==> config.mk <==
export PLATFORM = asap7
export DESIGN_NAME = biu_arb
export DESIGN_NICKNAME = d
export VERILOG_FILES = /design/src/rtl/biu_pkg.sv /design/src/rtl/biu_beat_cnt.sv /design/src/rtl/biu_arb.sv
export SDC_FILE = /design/constraint.sdc
export NUM_CORES = 1
export LEC_CHECK = 0
export ABC_AREA = 1
export BUFFER_PORTS_ARGS = -buffer_cell BUFx2_ASAP7_75t_R
export CAP_MARGIN = 5
export CORE_ASPECT_RATIO = 1.5
export CORE_UTILIZATION = 45
export CORNER = WC
export DETAILED_ROUTE_END_ITERATION = 7
export PLACE_DENSITY = 0.83
export SYNTH_ARGS = -nofsm -noshare
export SYNTH_HDL_FRONTEND = slang
export SYNTH_SLANG_ARGS = --single-unit
export TNS_END_PERCENT = 30
==> constraint.sdc <==
# times in ps, capacitances in fF
create_clock -name clk -period 490 [get_ports clk]
set_input_delay 98 -clock clk [delete_from_list [all_inputs] [get_ports clk]]
set_output_delay 98 -clock clk [all_outputs]
set_load 3 [all_outputs]
==> src/rtl/biu_pkg.sv <==
// Shared encodings for the bus interface unit arbiter: transfer sizes,
// ack codes, arbiter state and transfer owner.
package biu_pkg;

  localparam logic [1:0] SZ_BYTE  = 2'b00;
  localparam logic [1:0] SZ_HALF  = 2'b01;
  localparam logic [1:0] SZ_WORD  = 2'b10;
  localparam logic [1:0] SZ_BURST = 2'b11;

  localparam logic [1:0] ACK_NONE = 2'b00;
  localparam logic [1:0] ACK_DATA = 2'b01;
  localparam logic [1:0] ACK_ERR  = 2'b10;

  typedef enum logic [1:0] {
    ST_IDLE,
    ST_ADDR,
    ST_XFER
  } state_e;

  typedef enum logic {
    OWN_ICU,
    OWN_DCU
  } owner_e;

endpackage

==> src/rtl/biu_beat_cnt.sv <==
// Beats-remaining counter: loaded at the start of the data phase and
// decremented on each data ack. Flags the last beat and an empty count.
module biu_beat_cnt #(
  parameter int CNT_W = 3
) (
  input  logic             clk,
  input  logic             reset,
  input  logic             load_i,
  input  logic [CNT_W-1:0] load_val_i,
  input  logic             dec_i,
  output logic             zero_o,
  output logic             last_o
);

  logic [CNT_W-1:0] cnt_q, cnt_d;

  // Next count: load wins over decrement; decrement never wraps below zero.
  always_comb begin
    // NOTE: every always_comb output gets a default first, so no path can leave it unassigned and infer a latch.
    cnt_d = cnt_q;
    if (load_i) begin
      cnt_d = load_val_i;
    end else if (dec_i && (cnt_q != '0)) begin
      cnt_d = cnt_q - 1'b1;
    end
  end

  // Count register.
  always_ff @(posedge clk or posedge reset) begin
    // NOTE: sequential state uses non-blocking assignments so every register samples pre-edge values.
    if (reset) cnt_q <= '0;
    else       cnt_q <= cnt_d;
  end

  assign zero_o = (cnt_q == '0);
  assign last_o = (cnt_q == CNT_W'(1));

endmodule

==> src/rtl/biu_arb.sv <==
// Arbiter and transfer sequencer for the shared external memory port.
// Grants ICU or DCU, issues one address phase, counts data beats and routes
// acks and read data back to the owner until the final (or error) ack.
module biu_arb
  import biu_pkg::*;
#(
  parameter int STARVE_LIMIT = 4,
  parameter int BURST_BEATS  = 4,
  parameter int CNT_W        = 3
) (
  input  logic        clk,
  input  logic        reset,
  input  logic        icu_req,
  input  logic [31:0] icu_biu_addr,
  input  logic [3:0]  icu_type,
  input  logic [1:0]  icu_size,
  output logic [1:0]  biu_icu_ack,
  input  logic        dcu_req,
  input  logic [31:0] dcu_addr,
  input  logic [3:0]  dcu_type,
  input  logic [1:0]  dcu_size,
  input  logic [31:0] dcu_wdata,
  output logic [1:0]  biu_dcu_ack,
  output logic [31:0] biu_data,
  output logic        pj_tv,
  output logic [31:0] pj_addr,
  output logic [3:0]  pj_type,
  output logic [1:0]  pj_size,
  output logic [31:0] pj_data_out,
  input  logic [31:0] pj_data_in,
  input  logic [1:0]  pj_ack,
  output logic        arb_busy
);

  localparam logic [CNT_W-1:0] STARVE_MAX = CNT_W'(STARVE_LIMIT);
  localparam logic [CNT_W-1:0] BURST_LOAD = CNT_W'(BURST_BEATS);

  state_e           state_q, state_d;
  owner_e           owner_q, owner_d;
  logic [31:0]      addr_q;
  logic [3:0]       type_q;
  logic [1:0]       size_q;
  logic [CNT_W-1:0] starve_q, starve_d;
  logic             grant;
  logic             beat_load, beat_dec, beat_zero, beat_last;
  logic [1:0]       ack_fwd;

  // Next-state, arbitration and starvation bookkeeping.
  always_comb begin
    state_d   = state_q;
    owner_d   = owner_q;
    starve_d  = starve_q;
    grant     = 1'b0;
    beat_load = 1'b0;
    beat_dec  = 1'b0;
    unique case (state_q)
      ST_IDLE: begin
        if (icu_req || dcu_req) begin
          grant   = 1'b1;
          state_d = ST_ADDR;
          // DCU wins ties unless the ICU has been passed over STARVE_LIMIT times.
          if (dcu_req && !(icu_req && (starve_q == STARVE_MAX))) begin
            owner_d  = OWN_DCU;
            starve_d = !icu_req ? '0 :
                       (starve_q == STARVE_MAX) ? starve_q : starve_q + 1'b1;
          end else begin
            owner_d  = OWN_ICU;
            starve_d = '0;
          end
        end
      end
      ST_ADDR: begin
        state_d   = ST_XFER;
        beat_load = 1'b1;
      end
      ST_XFER: begin
        if (pj_ack == ACK_ERR) begin
          state_d = ST_IDLE;
        end else if (pj_ack == ACK_DATA) begin
          beat_dec = 1'b1;
          if (beat_last) state_d = ST_IDLE;
        end else if (beat_zero) begin
          // Defensive: an empty count in XFER can only mean a lost load.
          state_d = ST_IDLE;
        end
      end
      default: state_d = ST_IDLE;
    endcase
  end

  // State, owner and starvation registers.
  always_ff @(posedge clk or posedge reset) begin
    if (reset) begin
      state_q  <= ST_IDLE;
      owner_q  <= OWN_ICU;
      starve_q <= '0;
    end else begin
      state_q  <= state_d;
      owner_q  <= owner_d;
      starve_q <= starve_d;
    end
  end

  // Winner's request bundle, captured only at grant and held for the transfer.
  always_ff @(posedge clk or posedge reset) begin
    // NOTE: these are ordinary control registers, so they get an async reset; reset must zero the pin outputs.
    if (reset) begin
      addr_q <= '0;
      type_q <= '0;
      size_q <= '0;
    end else if (grant) begin
      addr_q <= (owner_d == OWN_DCU) ? dcu_addr : icu_biu_addr;
      type_q <= (owner_d == OWN_DCU) ? dcu_type : icu_type;
      size_q <= (owner_d == OWN_DCU) ? dcu_size : icu_size;
    end
  end

  biu_beat_cnt #(
    .CNT_W (CNT_W)
  ) u_beat_cnt (
    .clk        (clk),
    .reset      (reset),
    .load_i     (beat_load),
    .load_val_i ((size_q == SZ_BURST) ? BURST_LOAD : CNT_W'(1)),
    .dec_i      (beat_dec),
    .zero_o     (beat_zero),
    .last_o     (beat_last)
  );

  // Memory acks are only meaningful during the data phase.
  assign ack_fwd = ((state_q == ST_XFER) && ((pj_ack == ACK_DATA) || (pj_ack == ACK_ERR)))
                   ? pj_ack : ACK_NONE;

  assign biu_icu_ack = (owner_q == OWN_ICU) ? ack_fwd : ACK_NONE;
  assign biu_dcu_ack = (owner_q == OWN_DCU) ? ack_fwd : ACK_NONE;
  assign biu_data    = (ack_fwd == ACK_DATA) ? pj_data_in : '0;

  assign pj_tv    = (state_q == ST_ADDR);
  assign pj_addr  = addr_q;
  assign pj_type  = type_q;
  assign pj_size  = size_q;
  assign arb_busy = (state_q != ST_IDLE);

  assign pj_data_out = (arb_busy && (owner_q == OWN_DCU) && type_q[0]) ? dcu_wdata : '0;

endmodule

==> results.md, run 1 <==
| Quantity | This run |
| --- | --- |
| Area growth syn-to-layout | 53.8% |
| Sequential group share of total power | 23.4% |
| Final hold vios | 0 |
| Cells taking the most area after synthesis | DFFASRHQNx1_ASAP7_75t_R 35%, OAI21x1_ASAP7_75t_R 19%, AOI21x1_ASAP7_75t_R 10%, NAND2x1_ASAP7_75t_R 9.2%, AND3x1_ASAP7_75t_R 6.1% |
| Number of standard cells in the layout, taps in and fillers out | 800 |
| Worst Setup Path Type | flip-flop to primary output |
| Most used flip-flop cell after synthesis | DFFASRHQNx1_ASAP7_75t_R |
| Clk network pwr share | 6.9% |
| Max rail drop VDD | 0.00318 V |
| Required time of the worst setup path | 392 ps |
| Later-pin clock latency in the skew report | 81 ps |
| Share of the synthesized area in the top cell type | 35.4% |
| Die H | 15.0 um |
| Number of violations reported at the end of detailed-routing iteration 0 | 55 |
| Fraction of final layout cells sized beyond drive strength 1 | 46.9% |
| Number of setup violations in the final report | 13 |
| Pwr per Cell Area | 9650 mW/mm2 |
| Remaining Overflow, GRT | 0 |
| Number of warnings reported in the yosys synthesis log | 1 |
| Setup repair after global routing missed its margin | true |
| Worst Hold Depth | 3 |
| Number of pins with negative max-slew slack in the final report | 0 |
| Combinational power share | 69.8% |
| Number of nets in the finished design | 851 |
| Max Cap Violations | 0 |
| Clock Sink Count | 47 |
| Netlist Area Pre-Place | 50.3 um2 |
| Number of buffers inserted for hold repair after clock tree synthesis | 0 |
| Post-synthesis sequential element count | 47 |
| Horiz. Die Dim | 10.6 um |
| Class of the worst hold path | primary input to flip-flop |
| Result of the run | complete, but fails checks |
| Initial cell density of the core | 46.2% |
| Half-perimeter wire length after detailed placement | 1230 um |
| Area enclosed by the die boundary | 159 um2 |
| Clock slew at the register clock pins of the worst setup and hold paths | 39 ps |
| ANT cells | 0 |
| Dpl cells | 780 |
| Highest attainable clock frequency | 2030 MHz |
| Switching power of the nets | 0.000357 W |
| Commonest non-fill, non-tap cells in the layout | 232 x BUFx2_ASAP7_75t_R, 82 x OAI21x1_ASAP7_75t_R, 53 x INVx1_ASAP7_75t_R, 53 x NAND2x1_ASAP7_75t_R |
| Most area-hungry cell type in the Yosys netlist | DFFASRHQNx1_ASAP7_75t_R |
| Time the worst path needs with I/O delays and setup | 493 ps |
| Drt drc | 0 |
| Critical path capture point type | primary output |
| Detail-routed via count per cell | 6.13 |
| Startpoint class of the critical path | flip-flop |
| Switching power as a share of total power | 47.8% |
| Post-route clock period utilization | 101% |
| Maximum level of the CTS H-tree | 2 |
| Library cells used by synthesis | 23 |
| Via count | 4900 |
| Arrival time of data at the critical path endpoint | 395 ps |
| Post-detailed-route wirelength per cell | 1.95 um |
| Clock root buffer master | BUFx4_ASAP7_75t_R |
| Placement row count | 47 |
| Headroom to the max-slew limit | 40.4% |
| Floorplan Core Area | 109 um2 |
| Async set-reset flop share out of synthesis | 100% |
| Core utilization of the finished layout | 71.0% |
| Wire length of the first global-routing pass | 2300 um |
| Internal power | 0.000388 W |
| Violations in the final reports | negative setup slack |
| Overall power | 0.000746 W |
| 1st-pass router iterations | 3 |
| Number of global-route vias before repair | 4775 |
| Clock skew | 4.36 ps |
| I/O pin cnt | 254 |
| Cell count after synthesis | 401 |
| Post-synthesis sequential area ratio | 35.4% |
| Slew at the pin closest to its max-slew limit | 191 ps |
| Clock buffer count from CTS | 5 |
| Global placer's final weighted congestion | 0.573 |
| Worst Reg-to-Reg Cells | 9 |
| CTS tree | done |
| Deepest clock path buffer count | 2 |
| Detailed-route wire length | 1560 um |
| Commonest non-fill, non-tap cell in the layout | BUFx2_ASAP7_75t_R |
| Antenna violation net count after detailed routing | 0 |
| Total track usage | 11.1% |
| Worst setup margin | -2.68 ps |
| Total negative slack for setup checks | -10.6 ps |
| Mean area per synthesized cell | 0.125 um2 |
| P_leak | 978 nW |
| Maximum net fanout on the critical path | 8 |
| Largest net degree at the start of global routing | 40 |
| PortBufs | 253 |
[critical path, cell delays in order, from the launching register on]
cell and delay, ps:
DFFASRHQNx1_ASAP7_75t_R 106, BUFx3_ASAP7_75t_R 43, NAND2x2_ASAP7_75t_R 18, AND3x4_ASAP7_75t_R 49
BUFx6f_ASAP7_75t_R 34, AND2x2_ASAP7_75t_R 34, BUFx6f_ASAP7_75t_R 27
[worst paths after layout]
| path | slack, ps | start | endpoint |
|---|---|---|---|
| hold reg to reg | 90 | starve_q[0] | starve_q[0] |
| setup reg to reg | 14 | state_q[1] | starve_q[2] |
| min in group asynchronous | 41 | reset | pj_addr[0] |
| setup / recovery | -3 | state_q[1] | pj_data_out[24] |
| hold / removal | 38 | dcu_addr[17] | pj_addr[17] |
| max in group asynchronous | 303 | reset | u_beat_cnt.cnt_q[2] |
[cell families (layout without fill, tap and decap cells)]
kind of cell / count (synthesis) / after routing / share of synthesized area (%)
and+or+nand+nor: 137 / 137 / 24.4
AOI/OAI and AO/OA: 129 / 129 / 29.8
buffers and inverters: 84 / 343 / 9.39
DFF: 47 / 47 / 35.4
xor gates and xnor gates: 3 / 3 / 0.956
other: 1 / 47 / 0.0869
[power groups by stage]
stage,combinational [W],sequential (W),clock (W)
2_1_floorplan,0.000366,0.000177,0
3_3_place_gp,0.000468,0.000179,0
3_5_place_dp,0.000475,0.000180,0
4_1_cts,0.000492,0.000175,0.0000520
5_1_grt,0.000545,0.000177,0.0000547
6_report,0.000521,0.000174,0.0000513
[sequential cells by signal, summed over array words and instances (netlist names)]
name              cells
pj_addr              32
pj_type               4
starve_q              3
u_beat_cnt.cnt_q      3
pj_size               2
state_q               2
owner_q               1
[Yosys cell counts (2+ instances only)]
| cell type | count |
|---|---|
| OAI21x1_ASAP7_75t_R | 82 |
| INVx1_ASAP7_75t_R | 54 |
| NAND2x1_ASAP7_75t_R | 53 |
| DFFASRHQNx1_ASAP7_75t_R | 47 |
| AOI21x1_ASAP7_75t_R | 44 |
| AND3x1_ASAP7_75t_R | 35 |
| AND2x2_ASAP7_75t_R | 33 |
| BUFx2_ASAP7_75t_R | 22 |
| NOR2x1_ASAP7_75t_R | 10 |
| BUFx3_ASAP7_75t_R | 5 |
| AND4x1_ASAP7_75t_R | 2 |
| AO21x1_ASAP7_75t_R | 2 |
| XOR2x2_ASAP7_75t_R | 2 |
[per-stage QoR]
step                      hold WS, ps  instance area (um2)  setup WS (ps)
after detailed placement         90.3                 72.5           35.8
after CTS                        36.0                 74.3          -8.04
after global routing             33.3                 77.4          -12.5
after global placement           88.7                 72.5           45.7
after floorplan                  84.9                 52.3           70.5
final                            37.9                 77.4          -2.68
[timing repair]
action / 4_1_cts / 5_1_grt
gates cloned: 2 / 2
pin swaps: 1 / 1
gates resized for setup: 16 / 70
setup buffers: 4 / 4
setup endpoints to repair: 66 / 66
[final cells by class]
type                       count  area (um2)
multi-input combinational    269        27.9
inverter                      55        2.45
sequential                    47        17.8
timing repair buffer         280        23.6
clock buffer                   8       0.860
tie                           47        2.06
fill                         570        31.6
tap                           94        2.74
[metal layers]
layer  global-route usage, %  wire (um)  up-vias
M1                         -          -     1848
M2                      20.6        456     2529
M3                      23.8        792      388
M4                      3.57        170      135
M5                      6.25        137        0
M6                         0          0        0
M7                         0          0        -
Note: power is estimated with default switching activity, not from simulation.
==> run 2: changes to the inputs <==
- PLACE_DENSITY: 0.83 -> 0.9
- SLEW_MARGIN: default -> 10
==> results.md, run 2 (same netlist as run 1, synthesis figures left out) <==
| Quantity | This run | Delta |
| --- | --- | --- |
| Placement row count | 47 | unchanged |
| Maximum net fanout on the critical path | 8 | unchanged |
| Critical path capture point type | primary output |  |
| Post-detailed-route wirelength per cell | 1.97 um | +1.5% |
| Detailed-route wire length | 1580 um | +1.6% |
| Number of setup violations in the final report | 0 | -13 |
| Clock buffer count from CTS | 5 | unchanged |
| Flop2flop setup slack | 24 ps | +10 ps |
| Worst Reg-to-Reg Cells | 10 | +1 |
| Initial cell density of the core | 46.2% | unchanged |
| Via count | 4836 | -1.3% |
| Commonest non-fill, non-tap cells in the layout | 219 x BUFx2_ASAP7_75t_R, 82 x OAI21x1_ASAP7_75t_R, 52 x INVx1_ASAP7_75t_R, 52 x NAND2x1_ASAP7_75t_R |  |
| Slew at the pin closest to its max-slew limit | 154 ps | -36.9 ps |
| I/O pin cnt | 254 | unchanged |
| P_leak | 1020 nW | +4.0% |
| Switching power of the nets | 0.000361 W | +1.1% |
| Floorplan Core Area | 109 um2 | unchanged |
| Die H | 15.0 um | unchanged |
| Commonest non-fill, non-tap cell in the layout | BUFx2_ASAP7_75t_R |  |
| Drt drc | 0 | unchanged |
| ANT cells | 0 | unchanged |
| Required time of the worst setup path | 392 ps | about the same |
| CTS tree | done |  |
| Antenna violation net count after detailed routing | 0 | unchanged |
| Reg-to-reg critical path endpoint | pj_addr[10] |  |
| Highest attainable clock frequency | 2050 MHz | +1.1% |
| 1st-pass router iterations | 4 | +1 |
| Worst-case hold slack | 35.3 ps | -2.57 ps |
| Class of the worst hold path | primary input to flip-flop |  |
| Half-perimeter wire length after detailed placement | 1230 um | +0.48% |
| Clock skew | 6.29 ps | +1.94 ps |
| Headroom to the max-slew limit | 52.0% | +12 points |
| Remaining Overflow, GRT | 0 | unchanged |
| Area growth syn-to-layout | 56.0% |  |
| Number of violations reported at the end of detailed-routing iteration 0 | 85 | +55% |
| Largest net degree at the start of global routing | 40 | unchanged |
| Clock slew at the register clock pins of the worst setup and hold paths | 41 ps | +2 ps |
| Clock Sink Count | 47 | unchanged |
| Setup repair after global routing missed its margin | true |  |
| Clk network pwr share | 7.3% | +0.4 points |
| Internal power | 0.000394 W | +1.5% |
| Max rail drop VDD | 0.00262 V | -18% |
| Post-route clock period utilization | 99.5% | -1.1 points |
| Combinational power share | 69.6% | -0.2 points |
| Launching instance or port of the critical path | state_q[0] |  |
| Number of pins with negative max-slew slack in the final report | 0 | unchanged |
| Arrival time of data at the critical path endpoint | 389 ps | -5 ps |
| Horiz. Die Dim | 10.6 um | unchanged |
| Dpl cells | 780 | unchanged |
| Maximum level of the CTS H-tree | 2 | unchanged |
| Switching power as a share of total power | 47.7% | -0.11 points |
| Number of nets in the finished design | 852 | +0.12% |
| Result of the run | finished, final reports clean |  |
| FF-to-FF Start | state_q[0] |  |
| Number of flip-flops in the largest register | 32 | unchanged |
| Startpoint class of the critical path | flip-flop |  |
| Wire length of the first global-routing pass | 2370 um | +3.3% |
| PortBufs | 253 | unchanged |
| Number of global-route vias before repair | 4925 | +3.1% |
| Deepest clock path buffer count | 2 | unchanged |
| Clock root buffer master | BUFx4_ASAP7_75t_R |  |
| Number of standard cells in the layout, taps in and fillers out | 801 | +0.13% |
| Detail-routed via count per cell | 6.04 | -1.4% |
| Pwr per Cell Area | 9640 mW/mm2 | about the same |
| Time the worst path needs with I/O delays and setup | 487 ps | -5.34 ps |
| Sequential group share of total power | 23.1% | -0.3 points |
| Later-pin clock latency in the skew report | 84 ps | +3 ps |
| Total track usage | 11.6% | +0.43 points |
| Area enclosed by the die boundary | 159 um2 | unchanged |
| Global placer's final weighted congestion | 0.548 | -4.4% |
| Max Cap Violations | 0 | unchanged |
| Fraction of final layout cells sized beyond drive strength 1 | 47.2% | +0.36 points |
| Worst Setup Path Type | flip-flop to primary output |  |
| Final hold vios | 0 | unchanged |
| Destination of the critical timing path | pj_data_out[28] |  |
| Number of buffers inserted for hold repair after clock tree synthesis | 0 | unchanged |
[run 2: cell types whose count changed in the layout (fill, tap and decap cells not counted), sizes merged]
cell	delta
INV	+1
[run 2: power groups by stage]
stage	clock, W	combinational, W	sequential [W]
finish	0.0000551	0.000527	0.000175
global route	0.0000583	0.000551	0.000177
CTS	0.0000560	0.000500	0.000175
detailed placement	0	0.000474	0.000180
global placement	0	0.000467	0.000179
floorplan	0	0.000366	0.000177
[run 2: final cells by class]
| cell class | instances | area [um2] |
|---|---|---|
| fillers | 539 | 30.5 |
| multi-input cells | 269 | 28.6 |
| repair buffers | 281 | 23.8 |
| flip-flops and latches | 47 | 17.8 |
| well taps | 94 | 2.74 |
| inverters | 55 | 2.48 |
| tie cells | 47 | 2.06 |
| clock buffers | 7 | 0.889 |
| clock inverters | 1 | 0.0729 |
[run 2: worst max-delay path: stages (launching register included)]
cell	delay (ps)
DFFASRHQNx1_ASAP7_75t_R	102
BUFx3_ASAP7_75t_R	41
NAND2x2_ASAP7_75t_R	20
AND3x4_ASAP7_75t_R	47
BUFx6f_ASAP7_75t_R	35
AND2x2_ASAP7_75t_R	34
BUFx6f_ASAP7_75t_R	27
[run 2: how the worst min path moves through the flow]
stage	from	slack, ps	end	cells past startpoint
global placement	starve_q[0]	89	starve_q[0]	1
finish	dcu_addr[26]	35	pj_addr[26]	3
CTS	dcu_addr[30]	34	pj_addr[30]	3
detailed placement	starve_q[0]	93	starve_q[0]	1
global route	dcu_addr[23]	32	pj_addr[23]	3
floorplan	starve_q[0]	85	starve_q[0]	1
[run 2: what timing repair did]
item	4_1_cts	5_1_grt
pin swaps	2	3
endpoints found under the setup margin	68	66
resized for setup	23	91
gates cloned	5	0
setup buffers	6	2
[run 2: metal layers]
layer / vias up / wire length [um] / global-route usage (%)
M7: - / 0 / 0
M6: 0 / 0 / 0
M5: 0 / 115 / 5.67
M4: 105 / 233 / 4.99
M3: 406 / 797 / 24.8
M2: 2475 / 435 / 20.8
M1: 1850 / - / -
[run 2: metrics by stage]
stage	power, W	setup slack [ps]	utilization [%]	area [um2]	setup TNS (ps)
after floorplan	0.000544	70.5	-	52.3	0
after global placement	0.000645	44.6	66.6	72.6	0
after detailed placement	0.000654	37.7	66.6	72.6	0
after CTS	0.000731	3.44	68.9	75.1	0
after global routing	0.000785	-11.4	72.0	78.5	-181
final	0.000756	2.66	72.0	78.5	0
==> run 3: changes to the inputs <==
- CORE_ASPECT_RATIO: 1.5 -> 0.5
- TNS_END_PERCENT: 30 -> 10
==> results.md, run 3 (same netlist as run 1, synthesis figures left out) <==
| Quantity | This run | Delta |
| --- | --- | --- |
| Maximum net fanout on the critical path | 8 | unchanged |
| Critical path capture point type | primary output |  |
| Core utilization of the finished layout | 70.8% | -1.2 points |
| Clock skew | 5.35 ps | -0.941 ps |
| Switching power as a share of total power | 47.9% | +0.18 points |
| Horiz. Die Dim | 17.0 um | +59% |
| Remaining Overflow, GRT | 0 | unchanged |
| Area growth syn-to-layout | 52.9% |  |
| Half-perimeter wire length after detailed placement | 1120 um | -9.2% |
| Clock slew at the register clock pins of the worst setup and hold paths | 39 ps | -2 ps |
| Final hold vios | 0 | unchanged |
| Drt drc | 0 | unchanged |
| Clock Sink Count | 47 | unchanged |
| Commonest non-fill, non-tap cell in the layout | BUFx2_ASAP7_75t_R |  |
| Via count | 4980 | +3.0% |
| Die H | 9.48 um | -37% |
| Clock buffer count from CTS | 5 | unchanged |
| ANT cells | 0 | unchanged |
| Global placer's final weighted congestion | 0.577 | +5.4% |
| Initial cell density of the core | 46.3% | +0.13 points |
| Required time of the worst setup path | 392 ps | about the same |
| Later-pin clock latency in the skew report | 83 ps | about the same |
| Switching power of the nets | 0.000357 W | -1.0% |
| Number of setup violations in the final report | 6 | +6 |
| Placement row count | 27 | -43% |
| Slew at the pin closest to its max-slew limit | 214 ps | +60.3 ps |
| PortBufs | 253 | unchanged |
| Routed length on M2 | 447 um | +2.8% |
| Commonest non-fill, non-tap cells in the layout | 196 x BUFx2_ASAP7_75t_R, 82 x OAI21x1_ASAP7_75t_R, 52 x NAND2x1_ASAP7_75t_R, 51 x INVx1_ASAP7_75t_R |  |
| Wire length of the first global-routing pass | 2250 um | -5.4% |
| Fraction of final layout cells sized beyond drive strength 1 | 47.2% | about the same |
| 1st-pass router iterations | 4 | unchanged |
| Area used by multi-input combinational logic | 28.0 um2 | -2.2% |
| Highest attainable clock frequency | 2030 MHz | -1.0% |
| Antenna violation net count after detailed routing | 0 | unchanged |
| Area enclosed by the die boundary | 161 um2 | +1.1% |
| Arrival time of data at the critical path endpoint | 394 ps | +5 ps |
| Worst Reg-to-Reg Cells | 7 | -3 |
| Clock root buffer master | BUFx4_ASAP7_75t_R |  |
| Class of the worst hold path | primary input to flip-flop |  |
| Number of nets in the finished design | 851 | -0.12% |
| Number of global-route vias before repair | 4781 | -2.9% |
| Detail-routed via count per cell | 6.56 | +8.7% |
| Overall power | 0.000746 W | -1.4% |
| Worst Setup Path Type | flip-flop to primary output |  |
| Total M3 wirelength after detailed routing | 716 um | -10% |
| Total track usage | 10.9% | -0.68 points |
| Detailed-route wire length | 1500 um | -5.3% |
| I/O pin cnt | 254 | unchanged |
| Maximum level of the CTS H-tree | 2 | unchanged |
| Fill count | 484 | -10% |
| Number of pins with negative max-slew slack in the final report | 0 | unchanged |
| Largest net degree at the start of global routing | 40 | unchanged |
| Worst setup margin | -2.39 ps | -5.05 ps |
| Post-detailed-route wirelength per cell | 1.97 um | about the same |
| Setup repair after global routing missed its margin | true |  |
| Time the worst path needs with I/O delays and setup | 492 ps | +5.05 ps |
| Number of flip-flops in the largest register | 32 | unchanged |
| Worst Hold Depth | 3 | unchanged |
| Startpoint class of the critical path | flip-flop |  |
| Clk network pwr share | 5.9% | -1.4 points |
| Number of violations reported at the end of detailed-routing iteration 0 | 112 | +32% |
| Worst-case hold slack | 36.9 ps | +1.54 ps |
| Violations in the final reports | negative setup slack |  |
| Post-route clock period utilization | 100% | +1.0 points |
| DR WL M4 | 184 um | -21% |
| Deepest clock path buffer count | 2 | unchanged |
| Floorplan Core Area | 109 um2 | -0.28% |
| Result of the run | complete, but fails checks |  |
| Max Cap Violations | 0 | unchanged |
| Headroom to the max-slew limit | 33.1% | -19 points |
| Combinational power share | 70.7% | +1.1 points |
| Internal power | 0.000388 W | -1.7% |
| P_leak | 1020 nW | +0.66% |
| Pwr per Cell Area | 9700 mW/mm2 | +0.60% |
| Max rail drop VDD | 0.00367 V | +40% |
| CTS tree | done |  |
| Sequential Area | 17.8 um2 | unchanged |
| Sequential group share of total power | 23.4% | +0.3 points |
## run 3: timing repair
item / 4_1_cts / 5_1_grt
hold buffers: 0 / 0
endpoints found under the setup margin: 67 / 67
gates resized for setup: 55 / 75
cloned: 7 / 0
setup buffers: 8 / 1
pin swaps: 3 / 8
endpoints found under the hold margin: 0 / 0
## run 3: worst max-delay path: stages (launching register included)
cell,delay (ps)
DFFASRHQNx1_ASAP7_75t_R,100
BUFx3_ASAP7_75t_R,43
NOR2x2_ASAP7_75t_R,47
BUFx6f_ASAP7_75t_R,47
AND3x1_ASAP7_75t_R,39
BUFx3_ASAP7_75t_R,33
## run 3: power by group through the flow
stage / Clock (W) / Sequential [W] / Combinational, W
2_1_floorplan: 0 / 0.000177 / 0.000366
3_3_place_gp: 0 / 0.000179 / 0.000467
3_5_place_dp: 0 / 0.000180 / 0.000472
4_1_cts: 0.0000449 / 0.000175 / 0.000506
5_1_grt: 0.0000478 / 0.000177 / 0.000551
6_report: 0.0000440 / 0.000175 / 0.000527
## run 3: final timing paths
check	from	endpoint	slack, ps
max in group asynchronous	reset	pj_addr[16]	292
min in group asynchronous	reset	pj_addr[23]	52
hold / removal	dcu_type[2]	pj_type[2]	37
setup / recovery	state_q[1]	biu_data[23]	-2
hold reg to reg	starve_q[0]	starve_q[0]	89
setup reg to reg	state_q[0]	pj_addr[27]	50
## run 3: through the flow
stage	instance area, um2	instances	setup slack (ps)	TNS (ps)
after global placement	71.3	737	44.3	0
after CTS	74.3	758	0.0678	0
final	76.9	759	-2.39	-7.57
after detailed placement	71.3	737	34.8	0
after global routing	76.9	759	-15.2	-506
after floorplan	52.3	447	70.5	0
## run 3: area by class of cell
type	count	area share (%)
inverters	55	3.24
multi-input cells	269	36.4
clock inverters	1	0.0948
clock buffers	6	0.758
well taps	54	2.05
tie cells	47	2.67
flip-flops and latches	47	23.2
repair buffers	280	31.7
## run 3: layer usage
layer	part of all wire (%)	global-route usage (%)	up-vias
M1	-	-	1847
M4	12	3.72	185
M3	48	22.1	452
M7	0	0	-
M5	9.9	6.10	2
M6	0	0	0
M2	30	21.4	2494
